File: config.mk
export PLATFORM = ihp-sg13g2
export DESIGN_NAME = spi_req_arbiter
export DESIGN_NICKNAME = d
export VERILOG_FILES = /design/src/rtl/spi_req_arbiter.sv
export SDC_FILE = /design/constraint.sdc
export NUM_CORES = 1
export LEC_CHECK = 0
export BUFFER_PORTS_ARGS = -buffer_cell sg13g2_buf_2
export CAP_MARGIN = 20
export CORE_ASPECT_RATIO = 1.5
export CORE_UTILIZATION = 30
export CTS_BUF_LIST = sg13g2_buf_2
export CTS_CLUSTER_SIZE = 5
export DETAILED_ROUTE_END_ITERATION = 16
export HOLD_SLACK_MARGIN = 0.1
export PLACE_DENSITY = 0.62
export SYNTH_ARGS = -nofsm -noshare
export SYNTH_HDL_FRONTEND = slang
export SYNTH_SLANG_ARGS = --single-unit
File: constraint.sdc
create_clock -name i_Clk -period 1.74 [get_ports i_Clk]
set_clock_uncertainty 0.2 [all_clocks]
set_input_delay 0.348 -clock i_Clk [delete_from_list [all_inputs] [get_ports i_Clk]]
set_output_delay 0.348 -clock i_Clk [all_outputs]
set_load 0.01 [all_outputs]
File: src/rtl/spi_req_arbiter.sv
// spi_req_arbiter
//   Round-robin arbiter and transaction sequencer that shares one SPI master
//   between NUM_REQ on-chip requesters. The winner's TX word is latched and
//   handed to the master with a start pulse. The master's ready/RX-valid
//   handshake is tracked to completion, then the last received byte goes back
//   to the owner with a one-cycle done pulse. A timeout ends the transaction
//   with an error instead.
//
// Ports
//   i_Clk, i_Rst_L    clock, asynchronous active-low reset
//   i_Req             per-requester request level, held until o_Ack
//   i_Req_Data        packed TX words, requester k at [k*TX_WIDTH +: TX_WIDTH]
//   o_Ack             one-hot pulse: request accepted, data latched
//   o_Done            one-hot pulse: transaction finished
//   o_Resp_Data       response byte, valid with o_Done
//   o_Err             set together with o_Done when the transaction timed out
//   o_Busy            high whenever the FSM is not in IDLE
//   o_Grant_Id        index of the current or last granted requester
//   o_SPI_Start       start pulse to the SPI master
//   o_SPI_TX_Word     word to the SPI master, stable from launch until done
//   i_SPI_TX_Ready    master idle/ready
//   i_SPI_RX_DV       master RX byte valid pulse
//   i_SPI_RX_Byte     master RX byte
module spi_req_arbiter #(
  parameter int NUM_REQ        = 4,
  parameter int TX_WIDTH       = 16,
  parameter int RX_WIDTH       = 8,
  parameter int TIMEOUT_CYCLES = 1024,
  localparam int GW = (NUM_REQ > 1) ? $clog2(NUM_REQ) : 1,
  localparam int CW = $clog2(TIMEOUT_CYCLES)
) (
  input  logic                         i_Clk,
  input  logic                         i_Rst_L,
  input  logic [NUM_REQ-1:0]           i_Req,
  input  logic [NUM_REQ*TX_WIDTH-1:0]  i_Req_Data,
  output logic [NUM_REQ-1:0]           o_Ack,
  output logic [NUM_REQ-1:0]           o_Done,
  output logic [RX_WIDTH-1:0]          o_Resp_Data,
  output logic                         o_Err,
  output logic                         o_Busy,
  output logic [GW-1:0]                o_Grant_Id,
  output logic                         o_SPI_Start,
  output logic [TX_WIDTH-1:0]          o_SPI_TX_Word,
  input  logic                         i_SPI_TX_Ready,
  input  logic                         i_SPI_RX_DV,
  input  logic [RX_WIDTH-1:0]          i_SPI_RX_Byte
);

  typedef enum logic [2:0] {
    S_IDLE, S_LAUNCH, S_WAIT_BUSY, S_WAIT_DONE, S_DONE
  } state_t;

  state_t                r_State, w_Next;
  logic [GW-1:0]         r_Ptr, r_Grant, w_Win, w_Ptr_Nxt;
  logic [CW-1:0]         r_Cnt;
  logic [RX_WIDTH-1:0]   r_Resp, r_Resp_Out;
  logic [NUM_REQ-1:0]    r_Ack, r_Done, w_Win_Oh, w_Gnt_Oh;
  logic                  r_Err, r_Busy, r_Start;
  logic [TX_WIDTH-1:0]   r_TX_Word, w_Word;
  logic                  w_Found, w_Timeout;
  int                    w_Idx;

  // Search upward from the pointer, wrapping, for the first active request.
  always_comb begin
    w_Found = 1'b0;
    w_Win   = '0;
    w_Idx   = 0;
    for (int i = 0; i < NUM_REQ; i++) begin
      w_Idx = int'(r_Ptr) + i;
      if (w_Idx >= NUM_REQ) w_Idx = w_Idx - NUM_REQ;
      if (!w_Found && i_Req[w_Idx]) begin
        w_Found = 1'b1;
        w_Win   = GW'(w_Idx);
      end
    end
  end

  genvar k;
  generate
    for (k = 0; k < NUM_REQ; k++) begin : g_oh
      assign w_Win_Oh[k] = w_Found && (w_Win == GW'(k));
      assign w_Gnt_Oh[k] = (r_Grant == GW'(k));
    end
  endgenerate

  assign w_Word    = i_Req_Data[int'(w_Win)*TX_WIDTH +: TX_WIDTH];
  assign w_Ptr_Nxt = (r_Grant == GW'(NUM_REQ-1)) ? '0 : r_Grant + GW'(1);
  // The counter update on this edge would reach TIMEOUT_CYCLES-1.
  assign w_Timeout = (r_Cnt >= CW'(TIMEOUT_CYCLES-2));

  always_ff @(posedge i_Clk or negedge i_Rst_L) begin
    if (!i_Rst_L) r_State <= S_IDLE;
    else          r_State <= w_Next;
  end

  always_comb begin
    w_Next = r_State;
    case (r_State)
      S_IDLE:      if (i_SPI_TX_Ready && w_Found) w_Next = S_LAUNCH;
      S_LAUNCH:    w_Next = S_WAIT_BUSY;
      // Timeout wins here so the counter can never step past its limit.
      S_WAIT_BUSY: if (w_Timeout)           w_Next = S_DONE;
                   else if (!i_SPI_TX_Ready) w_Next = S_WAIT_DONE;
      S_WAIT_DONE: if (i_SPI_TX_Ready || w_Timeout) w_Next = S_DONE;
      S_DONE:      w_Next = S_IDLE;
      default:     w_Next = S_IDLE;
    endcase
  end

  always_ff @(posedge i_Clk or negedge i_Rst_L) begin
    if (!i_Rst_L) begin
      r_Ptr      <= '0;
      r_Grant    <= '0;
      r_Cnt      <= '0;
      r_Resp     <= '0;
      r_Resp_Out <= '0;
      r_Ack      <= '0;
      r_Done     <= '0;
      r_Err      <= 1'b0;
      r_Busy     <= 1'b0;
      r_Start    <= 1'b0;
      r_TX_Word  <= '0;
    end else begin
      r_Ack   <= '0;
      r_Done  <= '0;
      r_Err   <= 1'b0;
      r_Start <= 1'b0;
      r_Busy  <= (w_Next != S_IDLE);
      case (r_State)
        S_IDLE: if (w_Next == S_LAUNCH) begin
          r_TX_Word  <= w_Word;
          r_Grant    <= w_Win;
          r_Resp     <= '0;
          r_Resp_Out <= '0;
          r_Ack      <= w_Win_Oh;
          r_Start    <= 1'b1;
        end
        S_LAUNCH: r_Cnt <= '0;
        S_WAIT_BUSY: begin
          r_Cnt <= r_Cnt + CW'(1);
          if (w_Next == S_DONE) begin
            r_Done     <= w_Gnt_Oh;
            r_Err      <= 1'b1;
            r_Resp_Out <= '0;
          end
        end
        S_WAIT_DONE: begin
          r_Cnt <= r_Cnt + CW'(1);
          if (i_SPI_RX_DV) r_Resp <= i_SPI_RX_Byte;
          if (w_Next == S_DONE) begin
            r_Done <= w_Gnt_Oh;
            if (i_SPI_TX_Ready) begin
              // A byte landing on the completion cycle is still the last one.
              r_Resp_Out <= i_SPI_RX_DV ? i_SPI_RX_Byte : r_Resp;
            end else begin
              r_Err      <= 1'b1;
              r_Resp_Out <= '0;
            end
          end
        end
        S_DONE: r_Ptr <= w_Ptr_Nxt;
        default: ;
      endcase
    end
  end

  assign o_Ack         = r_Ack;
  assign o_Done        = r_Done;
  assign o_Resp_Data   = r_Resp_Out;
  assign o_Err         = r_Err;
  assign o_Busy        = r_Busy;
  assign o_Grant_Id    = r_Grant;
  assign o_SPI_Start   = r_Start;
  assign o_SPI_TX_Word = r_TX_Word;

endmodule

## Word-level counts from Yosys, hierarchy flattened

Index checks and enable logic that the tools add are counted.

- Register bits after elaboration: 60
- Bits of input ports: 80
- Output and inout bits: 37
- Logic and storage cells: 117

- $add $sub $neg: 9
- Order comparisons: 9
- Equal/unequal tests: 15
- Shift-type cells: 1
- Multiplexer cells: 48
- Reductions and logical operators: 23

Operator list:

| cell | count |
|---|---|
| 32-bit by 4-bit < comparator with 1-bit output (second input constant) | 4 |
| 32-bit 2-to-1 mux | 4 |
| 64-bit by 7-bit variable part select with 16-bit output | 1 |
| 8-bit 2-to-1 mux | 5 |
| 8-bit one-hot mux with 3 select lines | 1 |
| 10-bit one-hot mux with 2 select lines | 1 |
| 1-bit 2-to-1 mux | 17 |
| 4-bit 2-to-1 mux | 4 |
| 8-bit one-hot mux with 2 select lines | 1 |
| 3-bit 2-to-1 mux | 4 |
| 3-bit one-hot mux with 4 select lines | 1 |
| 3-bit by 3-bit subtractor with 4-bit output (second input constant) | 3 |
| 10-bit by 1-bit adder with 10-bit output (second input constant) | 1 |
| 10-bit >= comparator (second input constant) | 1 |
| 2-bit 2-to-1 mux | 5 |
| 3-bit >= comparator (second input constant) | 3 |
| 1-bit binary-select mux with 2-bit select | 4 |
| 2-bit equality test (second input constant) | 4 |
| 1-bit logical AND | 8 |
| 2-bit by 2-bit adder with 3-bit output (second input constant) | 2 |
| 3-bit by 1-bit equality test with 1-bit output (second input constant) | 2 |
| 3-bit by 2-bit equality test with 1-bit output (second input constant) | 2 |
| 3-bit equality test (second input constant) | 2 |
| 2-bit inequality test (second input constant) | 3 |
| 15 further kinds | 22 |

## Longest topological paths before layout

Gate-level depths: netlist of run 1.

- Depth after elaboration: 21
- Mapped depth: 8
- Gate-level depth less buffers: 6

## Worst setup path before layout of run 1

Ideal clock, no wire load.

- Path type: input port to flip-flop
- Start point: in i_Req[2]
- End point: reg r_TX_Word[10] (netlist: o_SPI_TX_Word[10])
- Library setup time: 120 ps
- Data arrival time: 1,112 ps
- Required time: 1,420 ps
- Slack: 307 ps
- Stages on the path: 8
- Buffers on the path: 2
- Cells stage by stage: nand2b_1 > a21o_1 > nand3_1 > buf_4 > buf_2 > mux2_1 > a22oi_1 > nand2_1

- Cells in the longest elaborated chain, start to end: 18
- Elaborated cells between the ends (all ways): 32
- Classes of those cells: 1 x eq/ne; 1 x shift; 22 x mux; 8 x reduce/logical

Ends and longest elaborated chain:

| what | line | text |
|---|---|---|
| start: declaration | 34 | `input logic [NUM_REQ-1:0] i_Req,` |
| branches (longest 18 deep; another with 1-bit binary-select mux with 2-bit select) | -- |  |
| end signal: assignment | 131 | `r_TX_Word <= w_Word;` |
| end: declaration | 59 | `logic [TX_WIDTH-1:0] r_TX_Word, w_Word;` |

Several ways; the timed one is not identified. The select of a mux whose other input is x is not followed.
A chain may end at the register's enable or synchronous reset.

## Worst setup path after layout of run 1

- Start point: in i_SPI_TX_Ready
- End point: reg r_TX_Word[4] (netlist: o_SPI_TX_Word[4])

- Cells in the longest elaborated chain, start to end: 5
- Elaborated cells between the ends (all ways): 9
- Classes of those cells: 1 x eq/ne; 5 x mux; 3 x reduce/logical

Ends and longest elaborated chain:

| what | line | text |
|---|---|---|
| start: declaration | 44 | `input logic i_SPI_TX_Ready,` |
| 3-bit 2-to-1 mux, or another cell as far along | 103 | `else if (!i_SPI_TX_Ready) w_Next = S_WAIT_DONE;` |
| 3-bit 2-to-1 mux, on equally long branches | 102, 104, 99 |  |
| 3-bit one-hot mux with 4 select lines (*) | 98 | `case (r_State)` |
| 3-bit by 1-bit equality test with 1-bit output (*) | 130 | `S_IDLE: if (w_Next == S_LAUNCH) begin` |
| 2-bit AND reduction (no source line) (*) | -- |  |

Every way passes the cells marked *; elsewhere a longest branch is shown, timed or not.

==> metrics.csv, run 1 <==
stage,metric,value,unit
final_layout,num_antenna_cells,0,
power,power_frac_seq,0.576,
logic_synthesis,synth_cell_types,30,
place,dp.cells,436,
critical_path,cpMostUsedCell,buf_1,
drt,totalWireLength,13900,µm
critical_path,slowest_stage,nand4_1,
logic_synthesis,ys_warn_count,1,
cts,clockBufferDepth,2,
critical_path,critPathBufInv,4,
global_routing,grt_start_max_net_pins,17,
cts,clk_pin_slew,0.05,ns
timing,fin_tns_setup,0,ns
logic_synthesis,synthMuxAreaShare,0.111,
logic_synthesis,ys_ff_latch,60,
drt,drt-wirelength-per-cell,26.6,µm
global_routing,first_global_vias,2866,
cts,cts_tree,done,
global_routing,grt-ovfl-total,0,
die,taps,0,
power,switchingPower,0.00123,W
timing,worst_slew_pin_slew,0.441,ns
logic_synthesis,synth_comb_area_leader,simple AND/OR/NAND/NOR gates,
run_status,outcome,"complete, but fails checks",
logic_synthesis,syn-cell-area,5390,µm²
timing,fmax,597,MHz
worst_hold_path,hp-class,reg -> reg,
die,die-area,28800,µm²
power,power,0.00475,W
timing,setup_viol,0,
drt,post_drt_via_cell_ratio,5.49,
timing,fin_crit,1.68,ns
logic_synthesis,yosys.area.top_type,dfrbpq_1,
critical_path,cp-startpoint,i_SPI_TX_Ready,
die,dieHeight,199,µm
final_layout,final_cell_mix,"buf_2 (140), dlygate4sd3_1 (64), dfrbpq_1 (60), mux2_1 (33), nand2_1 (30)",
drt,dr.pass1.iters,4,
logic_synthesis,seq_area_frac_synth,0.546,
place,portBuffers,116,
critical_path,r2r-end,o_SPI_TX_Word[1],
power,p_int,0.00352,W
die,initial_core_util,0.304,
critical_path,timing.setup.critical_path_class,in -> reg,
logic_synthesis,synthXorXnorAreaFrac,0.0189,
cts,root_buffer,buf_2,
final_layout,multi_input_area,2220,µm²
final_layout,register_area,2940,µm²
timing,grt_setup_unrepaired,false,
logic_synthesis,syn-mean-instance-area,18.2,µm²
power,p_per_area,607,nW/µm²
final_layout,fill_cells,1061,
timing,fin_crit_sh,0.963,
cts,clk_latency,0.31,ns
cts,cts.sinks,60,
final_layout,final_util,0.442,
job,drv_cap,0,
power,power_frac_comb,0.319,
run_status,failed_checks,fanout limit,
global_routing,antenna_found_initial,0,
final_layout,synthToLayoutAreaGrowth,45.3,%
power,switching_share,0.259,
timing,relSlewSlack,0.824,
die,coreArea,17700,µm²
logic_synthesis,synth-compound-area-share,0.114,
place,gp_congestion,0.576,
critical_path,r2r_setup_slack,0.09,ns
logic_synthesis,synthCells,296,
final_layout,final_nets,599,
critical_path,crit_family,buffers and inverters,
critical_path,cp_data_required_time,1.73,ns
timing,worst_slack,0.0638,ns
place,place_hpwl,10100,µm
logic_synthesis,synth.area.top_cells,"dfrbpq_1 (55%), mux2_1 (11%), a22oi_1 (5.2%)",
die,pin_count,117,
logic_synthesis,synth_top_area_frac,0.546,
die,std_cell_rows,43,
power,clkPwrFrac,0.105,
critical_path,endpoint,o_SPI_TX_Word[4],
drt,drcViolationCount,0,
cts,cts_setup_buffers,0,
critical_path,path_cells,"dlygate4sd3_1, buf_2, nand4_1, buf_1, buf_1, a22oi_1, nand2_1",
timing,drv_fanout,1,
cts,cts_resized,0,
critical_path,worst-path-stages,7,
drt,ant_nets,0,
final_layout,final_layout_size_suffix_gt1_frac,0.282,
power,total_leakage_power,674,nW
critical_path,path_max_fanout,8,
critical_path,rr_startpoint,r_Ptr[1],
critical_path,cp-start-kind,input pin,
place,place_ws,-0.0110,ns
die,dieWidth,144,µm
power,ir_drop,3.58,mV
global_routing,grt.total_usage,0.0632,
critical_path,crit_arrival,1.67,ns
final_layout,final_common_cell,buf_2,
cts,htreeDepth,4,
critical_path,slowest_delay,0.36,ns
cts,cts_hold_buffers,32,
critical_path,end_kind,register,
drt,drt-initial-drc-count,144,
logic_synthesis,synth_simple_gate_area_frac,0.168,
timing,drv_slew,0,
logic_synthesis,syn_nets,376,
drt,num_vias,2858,
final_layout,finalNonFillerCells,521,
cts,cts_buffers,17,
timing,hold_viol,0,
global_routing,grt_pass1_wl,20000,µm
critical_path,rr_worst_depth,8,
==> power groups by stage <==
stage / registers (W) / clock network (W) / logic [W]
floorplan: 0.00278 / 0 / 0.000823
global placement: 0.00276 / 0 / 0.00140
detailed placement: 0.00277 / 0 / 0.00143
CTS: 0.00274 / 0.000520 / 0.00148
global route: 0.00277 / 0.000580 / 0.00167
finish: 0.00274 / 0.000501 / 0.00152
==> metal layers <==
layer / track usage / wire length, µm
Metal2: 0.174 / 7940
Metal3: 0.0900 / 5430
Metal4: 0 / 504
Metal5: 0 / 0
==> area by class of cell <==
| type | instances | share of cell area |
|---|---|---|
| Clock buffer | 17 | 0.0197 |
| Clock inverter | 4 | 0.00278 |
| Inverter | 19 | 0.0134 |
| Multi-Input combinational cell | 205 | 0.284 |
| Sequential cell | 60 | 0.376 |
| Timing Repair Buffer | 216 | 0.305 |
==> stage by stage <==
| stage | instance area [µm²] | hold slack, ns |
|---|---|---|
| floorplan | 5390 | 0.0700 |
| global placement | 6610 | 0.0859 |
| detailed placement | 6610 | 0.0972 |
| CTS | 7300 | 0.101 |
| global route | 7830 | 0.105 |
| finish | 7830 | 0.113 |
==> cells in the mapped netlist (all sizes together) <==
cell type  instances
dfrbpq            60
mux2              33
nand2             31
a22oi             26
nor2              26
inv               19
nand2b            18
buf               12
nor2b             12
a21o              11
o21ai             10
a21oi              9
nand3              6
nor3               6
xor2               4
nand4              3
xnor2              3
and2               2
a221oi             1
nand3b             1
or2                1
or3                1
or4                1
==> flip-flops by register name (all words and copies together) (netlist names), 2 cells and up <==
name and count:
r_Resp 8, o_Ack 4, o_Resp_Data 8, r_Cnt 10, r_State 3, o_Grant_Id 2
r_Ptr 2, o_Done 4, o_SPI_TX_Word 16
==> cell families after synthesis <==
kind of cell              after synthesis
AOI/OAI and AO/OA                      57
DFF                                    60
and+or+nand+nor                       108
xor gates and xnor gates                7
buffers and inverters                  31
muxes                                  33
==> worst min-delay path by stage <==
| stage | startpoint | cells past startpoint | slack [ns] | endpoint |
|---|---|---|---|---|
| 2_1_floorplan | r_Cnt[9] | 1 | 0.07 | r_Cnt[9] |
| 3_3_place_gp | r_Cnt[9] | 1 | 0.09 | r_Cnt[9] |
| 3_5_place_dp | r_Cnt[9] | 1 | 0.1 | r_Cnt[9] |
| 4_1_cts | i_Req_Data[48] | 4 | 0.10 | o_SPI_TX_Word[0] |
| 5_1_grt | i_Req_Data[22] | 4 | 0.10 | o_SPI_TX_Word[6] |
| 6_report | r_Cnt[9] | 1 | 0.11 | r_Cnt[9] |
(Power assumes the default switching activity.)
==> inputs of run 2 (changes only) <==
--- a/config.mk
+++ b/config.mk
@@ -7,13 +7,15 @@
 export LEC_CHECK = 0
 export BUFFER_PORTS_ARGS = -buffer_cell sg13g2_buf_2
 export CAP_MARGIN = 20
+export CELL_PAD_IN_SITES_DETAIL_PLACEMENT = 0
+export CELL_PAD_IN_SITES_GLOBAL_PLACEMENT = 2
 export CORE_ASPECT_RATIO = 1.5
 export CORE_UTILIZATION = 30
 export CTS_BUF_LIST = sg13g2_buf_2
 export CTS_CLUSTER_SIZE = 5
 export DETAILED_ROUTE_END_ITERATION = 16
 export HOLD_SLACK_MARGIN = 0.1
-export PLACE_DENSITY = 0.62
+export PLACE_DENSITY = 0.86
 export SYNTH_ARGS = -nofsm -noshare
 export SYNTH_HDL_FRONTEND = slang
 export SYNTH_SLANG_ARGS = --single-unit
==> run 2 against run 1 <==
Effect of this change:
- the flow still finishes with violations (fanout limit)
- non-clock buffer count grew 6
- worst setup slack gained 0.091 ns
- critical path depth grew 1
- total power grew 0.24%
- via count grew 0.98%
- sequential power is essentially flat
- sequential share of layout area shrank 0.68 points
- clock power grew 1%
- final area grew 1.9%
- register-to-register slack gained 0.06 ns
- wire length shrank 0.19%
- die area is the same
- largest power group unchanged
==> metrics.csv, run 2 (synthesized netlist as in run 1, its figures left out) <==
stage,metric,value,unit
run_status,outcome,"complete, but fails checks",
run_status,failed_checks,fanout limit,
timing,setup_viol,0,
critical_path,cp_data_required_time,1.75,ns
drt,dr.pass1.iters,4,
global_routing,grt_start_max_net_pins,17,
global_routing,first_global_vias,3025,
cts,clk_pin_slew,0.05,ns
die,initial_core_util,0.304,
cts,cts_resized,0,
timing,relSlewSlack,0.821,
global_routing,grt_pass1_wl,21000,µm
die,die-area,28800,µm²
worst_hold_path,hp-class,reg -> reg,
final_layout,final_cell_mix,"buf_2 (137), dlygate4sd3_1 (74), dfrbpq_1 (60), mux2_1 (33), nand2_1 (30)",
cts,cts_tree,done,
critical_path,rr_startpoint,r_Ptr[1],
drt,num_vias,2886,
final_layout,final_nets,605,
job,drv_cap,0,
place,dp.cells,432,
worst_hold_path,hold-path-endpoint,r_Cnt[9],
die,taps,0,
global_routing,grt.total_usage,0.0669,
final_layout,final_util,0.450,
critical_path,r2r-end,o_SPI_TX_Word[5],
drt,drt-initial-drc-count,153,
critical_path,rr_worst_depth,8,
cts,clk_latency,0.33,ns
cts,cts_setup_buffers,0,
timing,hold_viol,0,
worst_hold_path,hp-start,r_Cnt[9],
critical_path,timing.setup.critical_path_class,reg -> reg,
cts,cts.sinks,60,
timing,worst_slack,0.155,ns
worst_hold_path,hold_depth,1,
power,p_per_area,598,nW/µm²
final_layout,num_antenna_cells,0,
global_routing,antenna_found_initial,0,
power,total_leakage_power,665,nW
drt,ant_nets,0,
final_layout,final_layout_size_suffix_gt1_frac,0.275,
drt,drcViolationCount,0,
cts,root_buffer,buf_2,
timing,fin_tns_setup,0,ns
drt,post_drt_via_cell_ratio,5.48,
critical_path,end_kind,register,
final_layout,largest_reg_flops,16,
timing,drv_fanout,1,
timing,fin_crit_sh,0.911,
cts,cts_buffers,17,
timing,fin_crit,1.59,ns
drt,totalWireLength,13800,µm
die,coreArea,17700,µm²
timing,worst_slew_pin_slew,0.449,ns
final_layout,finalNonFillerCells,527,
critical_path,r2r_setup_slack,0.15,ns
place,portBuffers,116,
place,place_hpwl,9980,µm
power,ir_drop,10.6,mV
die,pin_count,117,
cts,cts_hold_buffers,64,
die,std_cell_rows,43,
final_layout,fin_area,7970,µm²
cts,htreeDepth,4,
die,dieWidth,144,µm
timing,drv_slew,0,
die,dieHeight,199,µm
place,gp_congestion,0.578,
final_layout,synthToLayoutAreaGrowth,47.9,%
final_layout,final_common_cell,buf_2,
timing,fmax,631,MHz
critical_path,cp-start-kind,register,
cts,clockBufferDepth,2,
critical_path,crit_arrival,1.59,ns
global_routing,grt-ovfl-total,0,
final_layout,fill_cells,1059,
place,place_ws,0.111,ns
critical_path,path_max_fanout,8,
drt,drt-wirelength-per-cell,26.3,µm
place,dpl_cell_area,6590,µm²
timing,grt_setup_unrepaired,false,
[run 2: worst max path at each step]
stage / startpoint / to / slack (ns) / depth (start not counted)
3_3_place_gp: i_Req[3] / o_SPI_TX_Word[2] / 0.14 / 9
6_report: r_Ptr[1] / o_SPI_TX_Word[5] / 0.15 / 8
3_5_place_dp: i_Req[3] / o_SPI_TX_Word[5] / 0.11 / 9
2_1_floorplan: i_Req[2] / o_SPI_TX_Word[10] / 0.31 / 8
5_1_grt: r_Ptr[1] / o_SPI_TX_Word[3] / 0.05 / 8
4_1_cts: r_Ptr[1] / o_SPI_TX_Word[5] / 0.13 / 8
[run 2: metrics by stage]
| stage | total power (W) | hold slack (ns) |
|---|---|---|
| final | 0.00477 | 0.104 |
| after detailed placement | 0.00420 | 0.0889 |
| after global routing | 0.00504 | 0.105 |
| after global placement | 0.00417 | 0.0868 |
| after CTS | 0.00480 | 0.100 |
| after floorplan | 0.00360 | 0.0700 |
[run 2: per-layer routing]
metal | part of all wire | vias up | track usage | wire [µm]
Metal1 | - | 1522 | - | -
Metal2 | 0.57 | 1308 | 0.177 | 7870
Metal3 | 0.41 | 56 | 0.100 | 5730
Metal4 | 0.018 | 0 | 0 | 247
Metal5 | 0 | - | 0 | 0
[run 2: worst max-delay path, cell delays in order (launching register included)]
cell	delay (ns)
dfrbpq_1	0.24
nand2b_1	0.10
a21o_1	0.10
nand3_1	0.11
buf_8	0.12
mux2_1	0.12
dlygate4sd3_1	0.38
nand2b_1	0.04
nand2_1	0.04
[run 2: report_power, final]
group | switching, W | internal, W
clock network | 0.000310 | 0.000196
logic | 0.000712 | 0.000819
registers | 0.000198 | 0.00253
[run 2: layout make-up]
cell class	count	area [µm²]	area share
clock inverter	4	21.8	0.00273
timing repair buffer	222	2530	0.317
multi-input combinational	205	2220	0.279
inverter	19	105	0.0132
clock buffer	17	154	0.0193
sequential	60	2940	0.369
